[src/rtl/fetch_stage.sv]
// Instruction-fetch stage: owns the PC, runs the one-outstanding-request instruction bus
// handshake and registers the fetched word into the fields consumed by decode.
module fetch_stage #(
    parameter logic [31:0] RESET_PC = 32'hBFC00000
) (
    input  logic        clk_i,
    input  logic        resetn_i,
    input  logic [31:0] f_nextpc_i,
    input  logic        f_indelayslot_i,
    input  logic        d_stall_i,
    input  logic        flush_i,
    output logic        inst_req_o,
    output logic [31:0] inst_addr_o,
    input  logic        inst_addr_ok_i,
    input  logic        inst_data_ok_i,
    input  logic [31:0] inst_rdata_i,
    output logic [31:0] f_nowpc_o,
    output logic [31:0] f_pcplus4_o,
    output logic [31:0] ftod_pc_o,
    output logic [31:0] ftod_pcplus4_o,
    output logic [31:0] ftod_instr_o,
    output logic        ftod_addr_err_if_o,
    output logic        ftod_in_delay_slot_o,
    output logic        ftod_is_instr_o
);

    // state   | meaning
    // REQ     | request pc (or report a misaligned pc as error data)
    // WAIT    | request accepted, waiting for data_ok
    // HOLD    | word captured while decode stalls
    // DISCARD | flushed request outstanding, drop its response
    typedef enum logic [1:0] {S_REQ, S_WAIT, S_HOLD, S_DISCARD} state_t;

    state_t      state_q, state_d;
    logic [31:0] pc_q, pc_d;
    logic [31:0] buf_q, buf_d;
    logic [31:0] ftod_pc_q, ftod_pc_d;
    logic [31:0] ftod_pcplus4_q, ftod_pcplus4_d;
    logic [31:0] ftod_instr_q, ftod_instr_d;
    logic        ftod_err_q, ftod_err_d;
    logic        ftod_ds_q, ftod_ds_d;
    logic        ftod_is_q, ftod_is_d;

    logic        misaligned;
    logic        have_data;
    logic [31:0] fetch_data;
    logic        handoff;

    always_ff @(posedge clk_i or negedge resetn_i) begin
        if (!resetn_i) state_q <= S_REQ;
        else           state_q <= state_d;
    end

    always_comb begin
        state_d = state_q;
        if (flush_i) begin
            case (state_q)
                S_REQ:             state_d = (inst_req_o && inst_addr_ok_i) ? S_DISCARD : S_REQ;
                S_WAIT, S_DISCARD: state_d = inst_data_ok_i ? S_REQ : S_DISCARD;
                default:           state_d = S_REQ;
            endcase
        end else begin
            case (state_q)
                S_REQ:     if (inst_req_o && inst_addr_ok_i) state_d = S_WAIT;
                S_WAIT:    if (inst_data_ok_i) state_d = d_stall_i ? S_HOLD : S_REQ;
                S_HOLD:    if (!d_stall_i) state_d = S_REQ;
                S_DISCARD: if (inst_data_ok_i) state_d = S_REQ;
                default:   state_d = S_REQ;
            endcase
        end
    end

    // A misaligned pc never reaches the bus; it is delivered as a zero word flagged as an error.
    always_comb begin
        misaligned = (pc_q[1:0] != 2'b00);
        inst_req_o = resetn_i && (state_q == S_REQ) && !misaligned;
        have_data  = 1'b0;
        fetch_data = 32'h0;
        case (state_q)
            S_REQ:   have_data = misaligned;
            S_WAIT: begin
                have_data  = inst_data_ok_i;
                fetch_data = inst_rdata_i;
            end
            S_HOLD: begin
                have_data  = 1'b1;
                fetch_data = buf_q;
            end
            default: have_data = 1'b0;
        endcase
        handoff = have_data && !d_stall_i && !flush_i;
    end

    always_comb begin
        pc_d           = pc_q;
        buf_d          = buf_q;
        ftod_pc_d      = ftod_pc_q;
        ftod_pcplus4_d = ftod_pcplus4_q;
        ftod_instr_d   = ftod_instr_q;
        ftod_err_d     = ftod_err_q;
        ftod_ds_d      = ftod_ds_q;
        ftod_is_d      = ftod_is_q;
        if (flush_i || handoff) pc_d = f_nextpc_i;
        if (flush_i) begin
            buf_d        = 32'h0;
            ftod_is_d    = 1'b0;
            ftod_instr_d = 32'h0;
            ftod_err_d   = 1'b0;
        end else if (handoff) begin
            ftod_pc_d      = pc_q;
            ftod_pcplus4_d = pc_q + 32'd4;
            ftod_instr_d   = fetch_data;
            ftod_err_d     = misaligned;
            ftod_ds_d      = f_indelayslot_i;
            ftod_is_d      = 1'b1;
        end else if (!d_stall_i) begin
            ftod_is_d    = 1'b0;
            ftod_instr_d = 32'h0;
            ftod_err_d   = 1'b0;
        end else if (state_q == S_WAIT && inst_data_ok_i) begin
            buf_d = inst_rdata_i;
        end
    end

    always_ff @(posedge clk_i or negedge resetn_i) begin
        if (!resetn_i) begin
            pc_q           <= RESET_PC;
            buf_q          <= 32'h0;
            ftod_pc_q      <= 32'h0;
            ftod_pcplus4_q <= 32'h0;
            ftod_instr_q   <= 32'h0;
            ftod_err_q     <= 1'b0;
            ftod_ds_q      <= 1'b0;
            ftod_is_q      <= 1'b0;
        end else begin
            pc_q           <= pc_d;
            buf_q          <= buf_d;
            ftod_pc_q      <= ftod_pc_d;
            ftod_pcplus4_q <= ftod_pcplus4_d;
            ftod_instr_q   <= ftod_instr_d;
            ftod_err_q     <= ftod_err_d;
            ftod_ds_q      <= ftod_ds_d;
            ftod_is_q      <= ftod_is_d;
        end
    end

    assign inst_addr_o          = pc_q;
    assign f_nowpc_o            = pc_q;
    assign f_pcplus4_o          = pc_q + 32'd4;
    assign ftod_pc_o            = ftod_pc_q;
    assign ftod_pcplus4_o       = ftod_pcplus4_q;
    assign ftod_instr_o         = ftod_instr_q;
    assign ftod_addr_err_if_o   = ftod_err_q;
    assign ftod_in_delay_slot_o = ftod_ds_q;
    assign ftod_is_instr_o      = ftod_is_q;

endmodule

[config.mk]
export PLATFORM = asap7
export DESIGN_NAME = fetch_stage
export DESIGN_NICKNAME = d
export VERILOG_FILES = /design/src/rtl/fetch_stage.sv
export SDC_FILE = /design/constraint.sdc
export NUM_CORES = 1
export LEC_CHECK = 0
export BUFFER_PORTS_ARGS = -buffer_cell BUFx2_ASAP7_75t_R
export CAP_MARGIN = 30
export CORE_MARGIN = 1.2
export CORE_UTILIZATION = 58
export CORNER = WC
export DETAILED_ROUTE_END_ITERATION = 10
export GPL_TIMING_DRIVEN = 0
export PLACE_DENSITY = 0.88
export SYNTH_ARGS = -nofsm -noshare
export SYNTH_HDL_FRONTEND = slang
export SYNTH_SLANG_ARGS = --single-unit
[constraint.sdc]
# times in ps, capacitances in fF
create_clock -name clk_i -period 1320 [get_ports clk_i]
set_input_delay 66 -clock clk_i [delete_from_list [all_inputs] [get_ports clk_i]]
set_output_delay 66 -clock clk_i [all_outputs]
set_load 0.5 [all_outputs]
[asap7_excerpts/config.mk]
# Excerpt of asap7/config.mk
# A value set with ?= is a default, which the design's own settings replace.
export DONT_USE_CELLS          = *x1p*_ASAP7* *xp*_ASAP7*
export DONT_USE_CELLS          += SDF* ICG*
export IO_PLACER_H             ?= M4
export IO_PLACER_V             ?= M5
export MIN_ROUTING_LAYER       ?= M2
export MIN_CLK_ROUTING_LAYER   ?= M4
export MAX_ROUTING_LAYER       ?= M7
[asap7_excerpts/tech.lef]
# Excerpt of asap7/lef/asap7_tech_1x_201209.lef
LAYER M1
  TYPE ROUTING ;
  DIRECTION VERTICAL ;
  PITCH 0.036 ;
  WIDTH 0.018 ;
END M1
LAYER M2
  TYPE ROUTING ;
  DIRECTION HORIZONTAL ;
  WIDTH 0.018 ;
  PITCH 0.045 0.036 ;
END M2
LAYER M3
  TYPE ROUTING ;
  DIRECTION VERTICAL ;
  PITCH 0.036 ;
  WIDTH 0.018 ;
END M3
LAYER M4
  TYPE ROUTING ;
  DIRECTION HORIZONTAL ;
  PITCH 0.048 ;
  WIDTH 0.024 ;
END M4
LAYER M5
  TYPE ROUTING ;
  DIRECTION VERTICAL ;
  PITCH 0.048 ;
  WIDTH 0.024 ;
END M5
LAYER M6
  TYPE ROUTING ;
  DIRECTION HORIZONTAL ;
  PITCH 0.064 ;
  WIDTH 0.032 ;
END M6
LAYER M7
  TYPE ROUTING ;
  DIRECTION VERTICAL ;
  PITCH 0.064 ;
  WIDTH 0.032 ;
  TYPE ROUTING ;
  DIRECTION VERTICAL ;
END M7
# Excerpt of asap7/lef/asap7sc7p5t_28_R_1x_220121a.lef
SITE asap7sc7p5t
  CLASS CORE ;
  SIZE 0.054 BY 0.270 ;
END asap7sc7p5t
[asap7_excerpts/setRC.tcl]
# Excerpt of asap7/setRC.tcl
# kohm/um and fF/um, for estimates until the routed wires are extracted.
set_layer_rc -layer M2 -resistance 4.62311E-02 -capacitance 1.84542E-01
set_layer_rc -layer M3 -resistance 3.63251E-02 -capacitance 1.53955E-01
set_layer_rc -layer M4 -resistance 2.03083E-02 -capacitance 1.89434E-01
set_layer_rc -layer M5 -resistance 1.93005E-02 -capacitance 1.71593E-01
set_layer_rc -layer M6 -resistance 1.18619E-02 -capacitance 1.76146E-01
set_layer_rc -layer M7 -resistance 1.25311E-02 -capacitance 1.47030E-01
set_wire_rc -signal -resistance 3.23151E-02 -capacitance 1.73323E-01
set_wire_rc -clock -resistance 5.13971E-02 -capacitance 1.44549E-01
[asap7_excerpts/cells.lib]
/* Parts of the Liberty data used for synthesis and timing (excerpt, values as in the source). It
   holds, for a selection of cell families, the type with the most instances after synthesis of run
   1. Some cells of the worst setup path after synthesis of run 1 are included. Some of that path's
   arcs have their delay table, with only the index points near the path's slews and loads. All
   files have the units and conditions of the first. Everything else is left out. */
/* asap7/lib/NLDM/asap7sc7p5t_INVBUF_RVT_SS_nldm_220122.lib.gz */
library (asap7sc7p5t_INVBUF_RVT_SS_nldm_211120) {
  delay_model : table_lookup;
  capacitive_load_unit (1,ff);
  leakage_power_unit : "1pW";
  time_unit : "1ps";
  voltage_unit : "1V";
  nom_temperature : 100;
  nom_voltage : 0.63;
  operating_conditions (PVT_0P63V_100C) {
    process : 1;
    temperature : 100;
    voltage : 0.63;
  }
  lu_table_template (delay_template_7x7_x1) {
    variable_1 : input_net_transition;
    variable_2 : total_output_net_capacitance;
  }
  cell (BUFx2_ASAP7_75t_R) {
    area : 0.0729;
    leakage_power () {
      value : 1885.9;
    }
    pin (Y) {
      direction : output;
      function : "A";
      max_capacitance : 92.16;
    }
    pin (A) {
      direction : input;
      capacitance : 0.5065;
    }
  }
  cell (BUFx3_ASAP7_75t_R) {
    area : 0.08748;
    pin (Y) {
      direction : output;
      function : "A";
      max_capacitance : 92.16;
      timing () {
        related_pin : "A";
        timing_sense : positive_unate;
        timing_type : combinational;
        cell_fall (delay_template_7x7_x1) {
          index_1 ("10, 20, 40, 80, 160");
          index_2 ("2.88, 5.76, 11.52");
          values ( \
            "29.8185, 35.4588, 45.4512", \
            "33.4763, 39.1304, 49.1311", \
            "40.4033, 46.0787, 56.0753", \
            "51.3206, 57.2445, 67.4644", \
            "65.5229, 72.0153, 82.5057" \
          );
        }
      }
    }
    pin (A) {
      direction : input;
      capacitance : 0.587707;
    }
  }
  cell (INVx1_ASAP7_75t_R) {
    area : 0.04374;
    leakage_power () {
      value : 707.158;
    }
    pin (Y) {
      direction : output;
      function : "!A";
      max_capacitance : 46.08;
    }
    pin (A) {
      direction : input;
      capacitance : 0.578766;
    }
  }
}
/* asap7/lib/NLDM/asap7sc7p5t_SEQ_RVT_SS_nldm_220123.lib */
library (asap7sc7p5t_SEQ_RVT_SS_nldm_220123) {
  lu_table_template (delay_template_7x7) {
    variable_1 : input_net_transition;
    variable_2 : total_output_net_capacitance;
  }
  cell (DFFASRHQNx1_ASAP7_75t_R) {
    area : 0.37908;
    leakage_power () {
      value : 4004.39;
    }
    pin (QN) {
      direction : output;
      function : "IQN";
      max_capacitance : 46.08;
      timing () {
        related_pin : "CLK";
        timing_sense : non_unate;
        timing_type : rising_edge;
        cell_fall (delay_template_7x7) {
          index_1 ("5, 10");
          index_2 ("0.72, 1.44, 2.88");
          values ( \
            "80.3453, 89.6984, 103.894", \
            "82.1774, 91.5516, 105.75" \
          );
        }
      }
    }
    pin (CLK) {
      direction : input;
      capacitance : 0.433982;
    }
    pin (D) {
      direction : input;
      capacitance : 0.527811;
    }
    pin (RESETN) {
      direction : input;
      capacitance : 0.704025;
    }
    pin (SETN) {
      direction : input;
      capacitance : 1.02641;
    }
    ff (IQN,IQNN) {
      clear : "!SETN";
      clocked_on : "CLK";
      next_state : "!D";
      preset : "!RESETN";
    }
  }
}
/* asap7/lib/NLDM/asap7sc7p5t_SIMPLE_RVT_SS_nldm_211120.lib.gz */
library (asap7sc7p5t_SIMPLE_RVT_SS_nldm_211120) {
  lu_table_template (delay_template_7x7_x1) {
    variable_1 : input_net_transition;
    variable_2 : total_output_net_capacitance;
  }
  cell (AND2x2_ASAP7_75t_R) {
    area : 0.08748;
    pin (Y) {
      direction : output;
      function : "(A * B)";
      max_capacitance : 92.16;
      timing () {
        related_pin : "A";
        timing_sense : positive_unate;
        timing_type : combinational;
        cell_fall (delay_template_7x7_x1) {
          index_1 ("20, 40");
          index_2 ("1.44, 2.88, 5.76");
          values ( \
            "34.9035, 39.6551, 47.6741", \
            "42.3114, 47.0452, 55.0957" \
          );
        }
      }
    }
    pin (A) {
      direction : input;
      capacitance : 0.447496;
    }
    pin (B) {
      direction : input;
      capacitance : 0.490388;
    }
  }
  cell (OR3x1_ASAP7_75t_R) {
    area : 0.08748;
    pin (Y) {
      direction : output;
      function : "(A) + (B) + (C)";
      max_capacitance : 46.08;
      timing () {
        related_pin : "B";
        timing_sense : positive_unate;
        timing_type : combinational;
        cell_fall (delay_template_7x7_x1) {
          index_1 ("20, 40");
          index_2 ("0.72, 1.44, 2.88");
          values ( \
            "45.6194, 51.1394, 60.1678", \
            "49.9718, 55.5064, 64.4964" \
          );
        }
      }
    }
    pin (A) {
      direction : input;
      capacitance : 0.549179;
    }
    pin (B) {
      direction : input;
      capacitance : 0.510903;
    }
    pin (C) {
      direction : input;
      capacitance : 0.511424;
    }
  }
}
* Use of the excerpt's cells after synthesis of run 1
** Instances and area
- INVx1 :: count 164, area of all instances 7.173 um2
- DFFASRHQNx1 :: count 163, area of all instances 61.790 um2
- BUFx2 :: count 117, area of all instances 8.529 um2
- AND2x2 :: count 61, area of all instances 5.336 um2
- OR3x1 :: count 10, area of all instances 0.875 um2
- BUFx3 :: count 7, area of all instances 0.612 um2
- types not in the excerpt (27) :: count 329, area of all instances 37.106 um2
- total :: count 851, area of all instances 121.422 um2

* Slew, load and delay along the worst setup path after synthesis of run 1
Ideal clock, no wire load.
** Start of the path
- Kind :: register to output
- Launch clock arrival :: 0.0 ps
** Arcs
- DFFASRHQNx1 :: arc CLK -> QN, edges rise -> fall, slew at the input 0.0 ps, output load 1.62 fF, arc delay 89.6 ps
- BUFx6f :: arc A -> Y, edges fall -> fall, slew at the input 46.7 ps, output load 4.37 fF, arc delay 39.2 ps
- OR3x1 :: arc A -> Y, edges fall -> fall, slew at the input 15.8 ps, output load 0.59 fF, arc delay 41.3 ps
- BUFx3 :: arc A -> Y, edges fall -> fall, slew at the input 18.9 ps, output load 5.53 fF, arc delay 38.3 ps
- OR4x1 :: arc B -> Y, edges fall -> fall, slew at the input 25.7 ps, output load 4.13 fF, arc delay 81.1 ps
- BUFx3 :: arc A -> Y, edges fall -> fall, slew at the input 56.3 ps, output load 6.82 fF, arc delay 52.5 ps
- OR3x1 :: arc B -> Y, edges fall -> fall, slew at the input 30.9 ps, output load 1.46 fF, arc delay 53.7 ps
- AND2x2 :: arc A -> Y, edges fall -> fall, slew at the input 26.3 ps, output load 0.50 fF, arc delay 34.1 ps
** At the end point
- Data arrival time :: 429.7 ps
- Data required time :: 1254.0 ps
- Setup slack :: 824.3 ps

==> out/qor.yml, run 1 <==
sta:
  setup-violations-final: 0
  rsz0062_at_grt: "no"
  finalHoldViolCount: 0
  slew_headroom: 0.5007
  worst_pin_slew_ps: 159.8
  slew_violations: 0
  period_needed_ps: 696.5
  finalCritPeriodShare: 0.5276
  skew_ps: 9.683
  final.setup.tns_ps: 0
  max_freq_mhz: 1436
  timing.final.ws_setup_ps: 623.5
cells_and_area:
  drive_gt1_frac: 0.4851
  regArea_um2: 61.79
  nets: 1505
  final_cell_area_um2: 167.5
  diodes: 0
  fill_cells: 881
  multi_input_area_um2: 42.72
  final_util: 0.8118
  area_growth_pct: 37.94
logic_synthesis:
  avgSynthCellArea_um2: 0.1427
  synth_xor_area_frac: 0.01717
  synthAdderAreaFrac: 0
  synthesis.yosys.warnings: 1
  yosysSeqAreaShare: 0.5089
  synth-async-reset-ratio: 1.000
  synth_area_leaders: "DFFASRHQNx1, AO22x1, BUFx2, INVx1, AND2x2"
  synth_cell_types: 33
  synth_comb_area_leader: "compound AO/OA/AOI/OAI gates"
  yosys.area.top_type: "DFFASRHQNx1"
  syn_inst: 851
  synthesis.area_um2: 121.4
  synth_top_area_frac: 0.5089
  synth_ff_type: "DFFASRHQNx1"
  synth_seq_cells: 163
  synth_simple_gate_area_frac: 0.1203
  synth_compound_area_frac: 0.2143
die:
  die_w_um: 16.87
  die_h_um: 16.87
  initial_core_util: 0.5885
  rows: 53
  io_pins: 267
  coreArea_um2: 206.3
  die_area_um2: 284.5
pwr:
  p_int_mw: 0.2136
  p_per_area_nw_per_um2: 1885
  ir_drop_mv: 0.8866
  swShare: 0.3183
  p_switching_mw: 0.1005
  p_leak_nw: 1693
  power.share.sequential: 0.368
  p_clk_frac: 0.316
  combPwrFrac: 0.316
worst_setup_path:
  startpoint_type: "flip-flop"
  worstPathRequired_ps: 1254
  critical_path_class: "reg -> out"
  rr_endpoint: "ftod_pcplus4_o[24]$_DFFE_PN0P_"
  critical_path.endpoint_type: "output port"
  reg2reg_slack_ps: 795
  r2r-start: "state_q[0]$_DFFE_PN0P_"
  arrival_ps: 630
  worstRegToRegCells: 6
  crit_fanout: 10
global_routing:
  grt_pass1_vias: 9682
  overflow: 0
  m4_usage: 0.05095
  m2_usage: 0.2987
  grt_pass1_wl_mm: 5.082
  gr-usage-m3: 0.2986
  grt_use_total: 0.1395
  top_usage_layer: "M2"
  grt_max_degree: 75
outcome:
  outcome: "finished, final reports clean"
drt:
  vias: 10380
  wl_per_cell_um: 2.141
  viasPerCell: 6.685
  antenna_left: 0
  drt-initial-drc-count: 246
  firstDrtPassIters: 4
  wl_mm: 3.325
  drcViolationCount: 0
worst_hold_path:
  worstHoldStart: "flush_i"
  min_path_cells: 3
  hp-class: "in -> reg"
  holdPathEnd: "buf_q[6]$_DFFE_PN0P_"
cts:
  htreeDepth: 4
  clock-root-buffer: "BUFx4"
  path_clk_slew_ps: 26
  clock_latency_ps: 126
  cts.sinks: 163
  cts_buffer_depth: 2
  cts_tree: "done"
  cts_resized: 0
  cts_buffers: 17
place:
  place_ws_ps: 761.9
  port_buffers: 266
  gp_congestion: 0.5621
  dp_hpwl_mm: 2.363
  postPlaceCellArea_um2: 152.0
flow_run:
  maxCapViolations: 0
layout make-up:
class | instances | share of cell area
well taps | 106 | 0.01845
flip-flops and latches | 163 | 0.3689
inverters | 164 | 0.04283
clock buffers | 21 | 0.02385
tie cells | 163 | 0.04257
plain buffers | 128 | 0.05789
repair buffers | 402 | 0.1799
multi-input cells | 395 | 0.2550
clock inverters | 11 | 0.01053
how the worst max path moves through the flow:
stage                                        start                      to  cells after the start
after floorplan           f_nowpc_o[2]$_DFFE_PN0P_         f_pcplus4_o[16]                      7
after global placement                    resetn_i  state_q[1]$_DFFE_PN0P_                      4
after detailed placement  f_nowpc_o[9]$_DFFE_PN0P_         f_pcplus4_o[16]                      6
after CTS                 f_nowpc_o[9]$_DFFE_PN0P_         f_pcplus4_o[16]                      6
after global routing      f_nowpc_o[9]$_DFFE_PN0P_         f_pcplus4_o[16]                      6
final                     f_nowpc_o[9]$_DFFE_PN0P_         f_pcplus4_o[16]                      6
flip-flops by register name (all words and copies together) (netlist names):
name	flops
ftod_pc_o	32
ftod_instr_o	32
ftod_pcplus4_o	30
ftod_addr_err_if_o	1
ftod_is_instr_o	1
ftod_in_delay_slot_o	1
f_nowpc_o	32
buf_q	32
state_q	2
power groups by stage:
| stage | registers, mW | clock network, mW | logic [mW] |
|---|---|---|---|
| floorplan | 0.117 | 0 | 0.0547 |
| global placement | 0.118 | 0 | 0.0912 |
| detailed placement | 0.118 | 0 | 0.0932 |
| CTS | 0.116 | 0.0995 | 0.0989 |
| global route | 0.117 | 0.103 | 0.105 |
| finish | 0.116 | 0.0998 | 0.0997 |
per-layer routing:
layer	vias to the layer above	wire (um)
M5	2	126
M7	-	0
M1	3724	-
M6	0	2
M4	169	497
M2	5514	1003
M3	973	1695
cells in the mapped netlist, types with 6 or more instances:
cell type	count
INVx1	164
DFFASRHQNx1	163
BUFx2	117
AO22x1	68
AND2x2	61
AO21x1	48
OA21x2	43
NAND2x1	37
AO32x1	33
NOR2x1	12
XNOR2x2	12
OAI21x1	10
OR3x1	10
OR4x1	9
AOI21x1	8
OR2x2	8
BUFx3	7
OR5x1	6
kinds of logic after synthesis:
family                 Yosys count
flip-flops                     163
buffers and inverters          292
other                            1
XOR/XNOR                        13
AND/OR/NAND/NOR                157
AO/OA/AOI/OAI                  225
layout by cell type (no fill, tap or decap), types with 3 or more instances in the layout:
| cell | netlist | final |
|---|---|---|
| BUFx2 | 117 | 517 |
| INVx1 | 164 | 164 |
| DFFASRHQNx1 | 163 | 163 |
| TIEHIx1 | 1 | 163 |
| AO22x1 | 68 | 68 |
| AND2x2 | 61 | 61 |
| AO21x1 | 48 | 48 |
| OA21x2 | 43 | 43 |
| NAND2x1 | 37 | 37 |
| AO32x1 | 33 | 33 |
| BUFx10 | 0 | 17 |
| XNOR2x2 | 12 | 12 |
| NOR2x1 | 12 | 12 |
| OR3x1 | 10 | 10 |
| OAI21x1 | 10 | 10 |
| OR4x1 | 9 | 9 |
| OR2x2 | 8 | 8 |
| AOI21x1 | 8 | 8 |
| BUFx3 | 7 | 7 |
| OR5x1 | 6 | 6 |
| INVx5 | 0 | 5 |
| OR4x2 | 4 | 4 |
| NOR3x1 | 4 | 4 |
| OA211x2 | 4 | 4 |
| BUFx6f | 3 | 3 |
| AND4x1 | 3 | 3 |
| AOI221x1 | 3 | 3 |
| OAI22x1 | 3 | 3 |
| BUFx8 | 0 | 3 |
critical path, cell delays in order (launching register included):
cell,delay (ps)
DFFASRHQNx1,132
OR4x1,89
OR4x1,99
BUFx3,61
OR3x1,56
AND2x2,35
BUFx2,29
what timing repair did:
action                                  4_1_cts  5_1_grt
endpoints found under the setup margin        0        0
hold endpoints to repair                     88        4
hold buffers                                130        4
setup buffers                                 0        0
stage by stage:
step / hold WS, ps / power, mW / std cells
2_1_floorplan: 23.16 / 0.1714 / 1013
3_3_place_gp: 81.88 / 0.2092 / 1385
3_5_place_dp: 73.82 / 0.2113 / 1387
4_1_cts: 0.07852 / 0.3146 / 1549
5_1_grt: 8.146 / 0.3250 / 1553
6_report: 12.19 / 0.3158 / 1553
(Power assumes the default switching activity.)
==> run 2: changes to the inputs <==
- ABC_AREA: default -> 1
- CORE_UTILIZATION: 58 -> 49
- PLACE_DENSITY: 0.88 -> 0.78
- clock period: 1320 -> 590 ps (I/O delays scaled with it)
==> run 2 against run 1 <==
Wire length is 4.7% higher; global-route usage is 2.1 points lower; final cell count rose by 13%; combinational power grew to 2.8 times the previous value; clock skew rose by 0.089 ps; largest cell class unchanged; largest power group is now combinational cells.
==> out/qor.yml, run 2 <==
cells_and_area:
  layout_common_cells: "BUFx2, INVx1, DFFASRHQNx1, TIEHIx1"  # was BUFx2, INVx1, DFFASRHQNx1, TIEHIx1, AO22x1
  fill_cells: 1320  # was 881
  diodes: 0  # unchanged
  regArea_um2: 61.79  # unchanged
  multi_input_area_um2: 47.60  # was 42.72 um2
  drive_gt1_frac: 0.4424  # was 0.4851
  final_common_cell: "BUFx2"  # unchanged
  area_growth_pct: 40.24  # was 37.94%
  nets: 1690  # was 1505
  final_cell_area_um2: 184.5  # was 167.5 um2
pwr:
  p_per_area_nw_per_um2: 4192  # was 1885 nW/um2
  p_switching_mw: 0.2692  # was 0.1005 mW
  p_clk_frac: 0.285  # was 0.316
  swShare: 0.3482  # was 0.3183
  combPwrFrac: 0.365  # was 0.316
  power.share.sequential: 0.350  # was 0.368
  power_mw: 0.7731  # was 0.3158 mW
  ir_drop_mv: 2.212  # was 0.8866 mV
  p_leak_nw: 1890  # was 1693 nW
  p_int_mw: 0.5020  # was 0.2136 mW
cts:
  htreeDepth: 4  # unchanged
  path_clk_slew_ps: 26  # about the same
  cts.sinks: 163  # unchanged
  cts_buffers: 17  # unchanged
  clock_latency_ps: 127  # was 126 ps
  clock-root-buffer: "BUFx4"  # unchanged
  cts_tree: "done"  # unchanged
  cts_buffer_depth: 2  # unchanged
die:
  die_w_um: 18.78  # was 16.87 um
  die_h_um: 18.78  # was 16.87 um
  die_area_um2: 352.8  # was 284.5 um2
  coreArea_um2: 264.2  # was 206.3 um2
  rows: 60  # was 53
  initial_core_util: 0.4978  # was 0.5885
  io_pins: 267  # unchanged
logic_synthesis:
  synthesis.yosys.warnings: 1  # unchanged
  yosys.area.top_type: "DFFASRHQNx1"  # unchanged
  synth_top_area_frac: 0.4698  # was 0.5089
  syn_inst: 964  # was 851
  synth_cell_types: 31  # was 33
  synthTopCellsByCount: "INVx1, DFFASRHQNx1, BUFx2, NOR2x1, AO32x1"  # was INVx1, DFFASRHQNx1, BUFx2, AO22x1, AND2x2
  synthesis.area_um2: 131.5  # was 121.4 um2
  yosysSeqAreaShare: 0.4698  # was 0.5089
  synth-async-reset-ratio: 1.000  # unchanged
  synth_area_leaders: "DFFASRHQNx1, BUFx2, INVx1, AO32x1, NAND3x1"  # was DFFASRHQNx1, AO22x1, BUFx2, INVx1, AND2x2
  synth_seq_cells: 163  # unchanged
  synth_ff_type: "DFFASRHQNx1"  # unchanged
  avgSynthCellArea_um2: 0.1364  # was 0.1427 um2
  post-synth-top-count-cell: "INVx1"  # unchanged
place:
  gp_congestion: 0.5694  # was 0.5621
  port_buffers: 265  # was 266
  postPlaceCellArea_um2: 162.4  # was 152.0 um2
  place_ws_ps: 99.00  # was 761.9 ps
  dp_hpwl_mm: 2.560  # was 2.363 mm
sta:
  slew_headroom: 0.5195  # was 0.5007
  period_needed_ps: 564.4
  final.setup.tns_ps: 0  # unchanged
  skew_ps: 9.772  # was 9.683 ps
  setup-violations-final: 0  # unchanged
  timing.final.ws_setup_ps: 25.57  # was 623.5 ps
  rsz0062_at_grt: "no"  # unchanged
  worst_pin_slew_ps: 153.8  # was 159.8 ps
  slew_violations: 0  # unchanged
  finalHoldViolCount: 0  # unchanged
  hold-worst-slack_ps: 4.086  # was 12.19 ps
  finalCritPeriodShare: 0.9567
  max_freq_mhz: 1772
drt:
  antenna_left: 0  # unchanged
  drcViolationCount: 0  # unchanged
  viasPerCell: 6.272  # was 6.685
  wl_per_cell_um: 1.987  # was 2.141 um
  firstDrtPassIters: 4  # unchanged
  drt-initial-drc-count: 225  # was 246
  vias: 10990  # was 10380
  wl_mm: 3.482  # was 3.325 mm
worst_setup_path:
  cp_common_cell: "NAND2x2"  # was OR4x1
  crit_path_cell_trace: "NOR2x1, NAND2x2, NOR3x2, NAND2x2, OAI21x1, NAND2x1, INVx1, BUFx2"  # was OR4x1, OR4x1, BUFx3, OR3x1, AND2x2, BUFx2
  crit_fanout: 5  # was 10
  critical_path.endpoint_type: "output port"  # unchanged
  max_stage_delay_ps: 110  # was 132 ps
  critPathSlowestCell: "DFFASRHQNx1"  # unchanged
  arrival_ps: 535  # was 630 ps
  critical_path_class: "reg -> out"  # unchanged
  worstPathRequired_ps: 561  # was 1254 ps
  startpoint_type: "flip-flop"  # unchanged
global_routing:
  top_usage_layer: "M2"  # unchanged
  grt_use_total: 0.1190  # was 0.1395
  gr-usage-m3: 0.2521  # was 0.2986
  m4_usage: 0.04482  # was 0.05095
  overflow: 0  # unchanged
  grt_pass1_wl_mm: 5.304  # was 5.082 mm
  grt_max_degree: 64  # was 75
  m2_usage: 0.2544  # was 0.2987
  grt_pass1_vias: 10390  # was 9682
flow_run:
  maxCapViolations: 0  # unchanged
worst_hold_path:
  hp-class: "in -> reg"  # unchanged
outcome:
  outcome: "finished, final reports clean"  # unchanged
run 2: cell count changes after synthesis, moves of 35 or more:
cell / change
OA21x2: -41
OAI21x1: +36
NAND3x1: +39
INVx1: +57
NOR2x1: +57
AO22x1: -35
AND2x2: -41
run 2: final timing paths:
| path | start | endpoint | slack, ps | cells past startpoint |
|---|---|---|---|---|
| max in group asynchronous | resetn_i | f_nowpc_o[23]$_DFFE_PN1P_ | 469 | 6 |
| setup / recovery | f_nowpc_o[8]$_DFFE_PN0P_ | f_pcplus4_o[27] | 26 | 8 |
| min in group asynchronous | resetn_i | ftod_pc_o[26]$_DFFE_PN0P_ | 23 | 6 |
| setup reg to reg | state_q[0]$_DFFE_PN0P_ | f_nowpc_o[25]$_DFFE_PN1P_ | 74 | 9 |
| hold reg to reg | ftod_pc_o[2]$_DFFE_PN0P_ | ftod_pc_o[2]$_DFFE_PN0P_ | 85 | 1 |
| hold / removal | f_nextpc_i[22] | f_nowpc_o[22]$_DFFE_PN1P_ | 4 | 6 |
run 2: cell type report:
class | instances | area share
plain buffers | 154 | 0.07035
clock buffers | 18 | 0.01937
clock inverters | 14 | 0.01328
inverters | 225 | 0.05375
multi-input cells | 421 | 0.2581
flip-flops and latches | 163 | 0.3350
well taps | 120 | 0.01897
tie cells | 163 | 0.03865
repair buffers | 474 | 0.1926
run 2: cells by family (layout without fill, tap and decap cells):
kind of cell / after synthesis / after routing / share of synthesized area
AND/OR/NAND/NOR: 193 / 193 / 0.1548
XOR/XNOR: 19 / 19 / 0.02317
other: 1 / 163 / 0.0003326
flip-flops: 163 / 163 / 0.4698
AO/OA/AOI/OAI: 209 / 209 / 0.1779
buffers and inverters: 379 / 885 / 0.1740
run 2: repair_timing:
| item | in CTS | in global routing |
|---|---|---|
| hold buffers | 185 | 8 |
| pin swaps | 1 | 3 |
| setup buffers | 1 | 13 |
| hold endpoints to repair | 157 | 10 |
| setup endpoints to repair | 12 | 11 |
run 2: critical path: cells and delay by family, from the launching register on:
family,cells,cell delay [ps]
AND/OR/NAND/NOR,5,227
flip-flops,1,110
buffers and inverters,2,48
AO/OA/AOI/OAI,1,22
run 2: power by group through the flow:
| stage | Clock, mW | Sequential [mW] | Combinational (mW) |
|---|---|---|---|
| finish | 0.220 | 0.271 | 0.282 |
| CTS | 0.221 | 0.271 | 0.278 |
| floorplan | 0 | 0.273 | 0.158 |
| global placement | 0 | 0.276 | 0.254 |
| detailed placement | 0 | 0.276 | 0.258 |
| global route | 0.230 | 0.273 | 0.298 |
run 2: routing by layer:
| layer | share of wire | routed length (um) |
|---|---|---|
| M7 | 0 | 0 |
| M6 | 0 | 0 |
| M5 | 0.041 | 143 |
| M4 | 0.14 | 477 |
| M3 | 0.51 | 1761 |
| M2 | 0.32 | 1100 |
run 2: stage by stage:
stage                     cells  utilization
final                      1752       0.6982
after global placement     1511       0.6110
after global routing       1752       0.6982
after CTS                  1731       0.6911
after floorplan            1126            -
after detailed placement   1513       0.6147
==> run 3: changes to the inputs <==
--- a/config.mk
+++ b/config.mk
@@ -11,7 +11,8 @@
 export CORE_MARGIN = 1.2
-export CORE_UTILIZATION = 49
+export CORE_UTILIZATION = 50
 export CORNER = WC
+export CTS_BUF_LIST = BUFx4_ASAP7_75t_R BUFx8_ASAP7_75t_R
 export DETAILED_ROUTE_END_ITERATION = 10
 export GPL_TIMING_DRIVEN = 0
-export PLACE_DENSITY = 0.78
+export PLACE_DENSITY = 0.8
 export SYNTH_ARGS = -nofsm -noshare
--- a/constraint.sdc
+++ b/constraint.sdc
@@ -4,2 +4,2 @@
 set_output_delay 29.5 -clock clk_i [all_outputs]
-set_load 0.5 [all_outputs]
+set_load 2 [all_outputs]
==> run 3 against run 2 <==
Die area shrank 1.7%; sequential share of layout area grew 0.51 points; wire length shrank 3.6%; setup slack is essentially flat; sequential power is essentially flat; maximum frequency is essentially flat; combinational power grew 11%; register-to-register slack gained 9 ps; final area shrank 1.5%; sequential cell count is the same; critical path depth grew 1; largest cell class unchanged.
==> out/qor.yml, run 3 (synthesized netlist as in run 2, its figures left out) <==
pwr:
  power_mw: 0.7769  # was 0.7731 mW
  p_leak_nw: 1846  # was 1890 nW
  ir_drop_mv: 2.316  # was 2.212 mV
  p_per_area_nw_per_um2: 4276  # was 4192 nW/um2
cts:
  clock_latency_ps: 120  # was 127 ps
  htreeDepth: 4  # unchanged
  cts.sinks: 163  # unchanged
  cts_buffer_depth: 2  # unchanged
  clock-root-buffer: "BUFx4"  # unchanged
  cts_buffers: 17  # unchanged
  cts_tree: "done"  # unchanged
  path_clk_slew_ps: 30  # was 26 ps
sta:
  setup-violations-final: 0  # unchanged
  skew_ps: 11.88  # was 9.772 ps
  slew_headroom: 0.5672  # was 0.5195
  slew_violations: 0  # unchanged
  finalCritPeriodShare: 0.9566  # was 0.9567
  worst_pin_slew_ps: 138.5  # was 153.8 ps
  timing.final.ws_setup_ps: 25.61  # was 25.57 ps
  max_freq_mhz: 1772  # about the same
  rsz0062_at_grt: "no"  # unchanged
  period_needed_ps: 564.4  # about the same
  finalHoldViolCount: 0  # unchanged
place:
  gp_congestion: 0.5767  # was 0.5694
  place_ws_ps: 94.96  # was 99.00 ps
  port_buffers: 265  # unchanged
  post-place-cells: 1511  # was 1513
  dp_hpwl_mm: 2.501  # was 2.560 mm
  postPlaceCellArea_um2: 162.3  # was 162.4 um2
die:
  die_h_um: 18.62  # was 18.78 um
  die_area_um2: 346.6  # was 352.8 um2
  io_pins: 267  # unchanged
  rows: 59  # was 60
  die_w_um: 18.62  # was 18.78 um
  coreArea_um2: 257.2  # was 264.2 um2
  initial_core_util: 0.5114  # was 0.4978
drt:
  drt-initial-drc-count: 204  # was 225
  vias: 10940  # was 10990
  firstDrtPassIters: 4  # unchanged
  viasPerCell: 6.332  # was 6.272
  wl_per_cell_um: 1.942  # was 1.987 um
  drcViolationCount: 0  # unchanged
  antenna_left: 0  # unchanged
  wl_mm: 3.355  # was 3.482 mm
cells_and_area:
  drive_gt1_frac: 0.4323  # was 0.4424
  final_common_cell: "BUFx2"  # unchanged
  fin_cells: 1728  # was 1752
  diodes: 0  # unchanged
  layout_common_cells: "BUFx2, INVx1, DFFASRHQNx1, TIEHIx1, NOR2x1"  # was BUFx2, INVx1, DFFASRHQNx1, TIEHIx1
  final_cell_area_um2: 181.7  # was 184.5 um2
  nets: 1668  # was 1690
  area_growth_pct: 38.12  # was 40.24%
worst_setup_path:
  crit_fanout: 6  # was 5
  worstPathRequired_ps: 561  # about the same
  arrival_ps: 535  # about the same
  critPathSlowestCell: "DFFASRHQNx1"  # unchanged
  startpoint_type: "flip-flop"  # unchanged
  critical_path_class: "reg -> out"  # unchanged
  cp_common_cell: "NAND2x1"  # was NAND2x2
  max_stage_delay_ps: 109  # was 110 ps
  crit_path_cell_trace: "NOR2x2, NAND2x2, NOR2x2, NAND2x1, NOR2x1, NAND2x1, NAND2x1, INVx1, BUFx2"  # was NOR2x1, NAND2x2, NOR3x2, NAND2x2, OAI21x1, NAND2x1, INVx1, BUFx2
  critical_path.endpoint_type: "output port"  # unchanged
global_routing:
  grt_pass1_wl_mm: 5.184  # was 5.304 mm
  grt_pass1_vias: 10370  # was 10390
  overflow: 0  # unchanged
  grt_use_total: 0.1163  # was 0.1190
  grt_max_degree: 71  # was 64
outcome:
  outcome: "finished, final reports clean"  # unchanged
worst_hold_path:
  hp-class: "in -> async"  # was in -> reg
flow_run:
  maxCapViolations: 0  # unchanged
[run 3: changes by cell type in the layout (fill, tap and decap cells not counted), moves of 2 or more]
cell and delta:
CKINVDCx5p33 -3, CKINVDCx6p67 +2, BUFx2 -21, NAND2x2 -2
INVx4 +2, BUFx10 -17, BUFx8 +15, NAND2x1 +2
[run 3: worst max-delay path, delay by kind of cell (launching register included)]
family,cells,cell delay [ps]
buffers and inverters,2,54
DFF,1,109
and+or+nand+nor,7,249
[run 3: cell type report]
| cell class | count | area, um2 |
|---|---|---|
| plain buffers | 154 | 12.98 |
| clock buffers | 17 | 2.901 |
| clock inverters | 15 | 2.347 |
| fillers | 1297 | 75.54 |
| inverters | 225 | 9.914 |
| multi-input cells | 421 | 47.30 |
| flip-flops and latches | 163 | 61.79 |
| well taps | 118 | 3.441 |
| tie cells | 163 | 7.130 |
| repair buffers | 452 | 33.87 |
[run 3: path summary, 6_finish.rpt]
kind / cells past startpoint / to / slack (ps) / from
worst max-delay path: 9 / f_pcplus4_o[30] / 26 / f_nowpc_o[2]$_DFFE_PN0P_
worst min-delay path: 5 / f_nowpc_o[21]$_DFFE_PN0P_ / 3 / resetn_i
worst max register to register: 9 / f_nowpc_o[0]$_DFFE_PN0P_ / 83 / state_q[0]$_DFFE_PN0P_
worst min register to register: 1 / ftod_pc_o[2]$_DFFE_PN0P_ / 84 / ftod_pc_o[2]$_DFFE_PN0P_
max in group asynchronous: 6 / f_nowpc_o[31]$_DFFE_PN1P_ / 443 / resetn_i
min in group clk_i: 5 / state_q[0]$_DFFE_PN0P_ / 5 / inst_data_ok_i
[run 3: stage by stage]
stage / setup TNS, ps / hold slack [ps] / utilization
3_5_place_dp: 0 / 44.48 / 0.6312
5_1_grt: 0 / 0.4997 / 0.7063
6_report: 0 / 2.769 / 0.7063
3_3_place_gp: -1556 / 61.76 / 0.6274
2_1_floorplan: 0 / -13.34 / -
4_1_cts: 0 / 2.827 / 0.7035
[run 3: repair_timing]
action                     CTS  global route
hold buffers               175             0
setup buffers                1             9
hold endpoints to repair   161             0
setup endpoints to repair   12            11
pin swaps                    1             1
[run 3: routing by layer]
layer	part of all wire	GRT usage	up-vias	wire length [um]
M3	0.50	0.2459	908	1670
M4	0.13	0.03860	164	446
M2	0.33	0.2532	5812	1098
M1	-	-	4058	-
M6	0	0	0	0
M5	0.042	0.03156	0	140
M7	0	0	-	0
[run 3: power by group]
| part | internal [mW] | switching (mW) | total [mW] |
|---|---|---|---|
| combinational | 0.141 | 0.171 | 0.313 |
| sequential | 0.249 | 0.0213 | 0.270 |
| clock | 0.0869 | 0.107 | 0.194 |
| total | 0.476 | 0.299 | 0.777 |
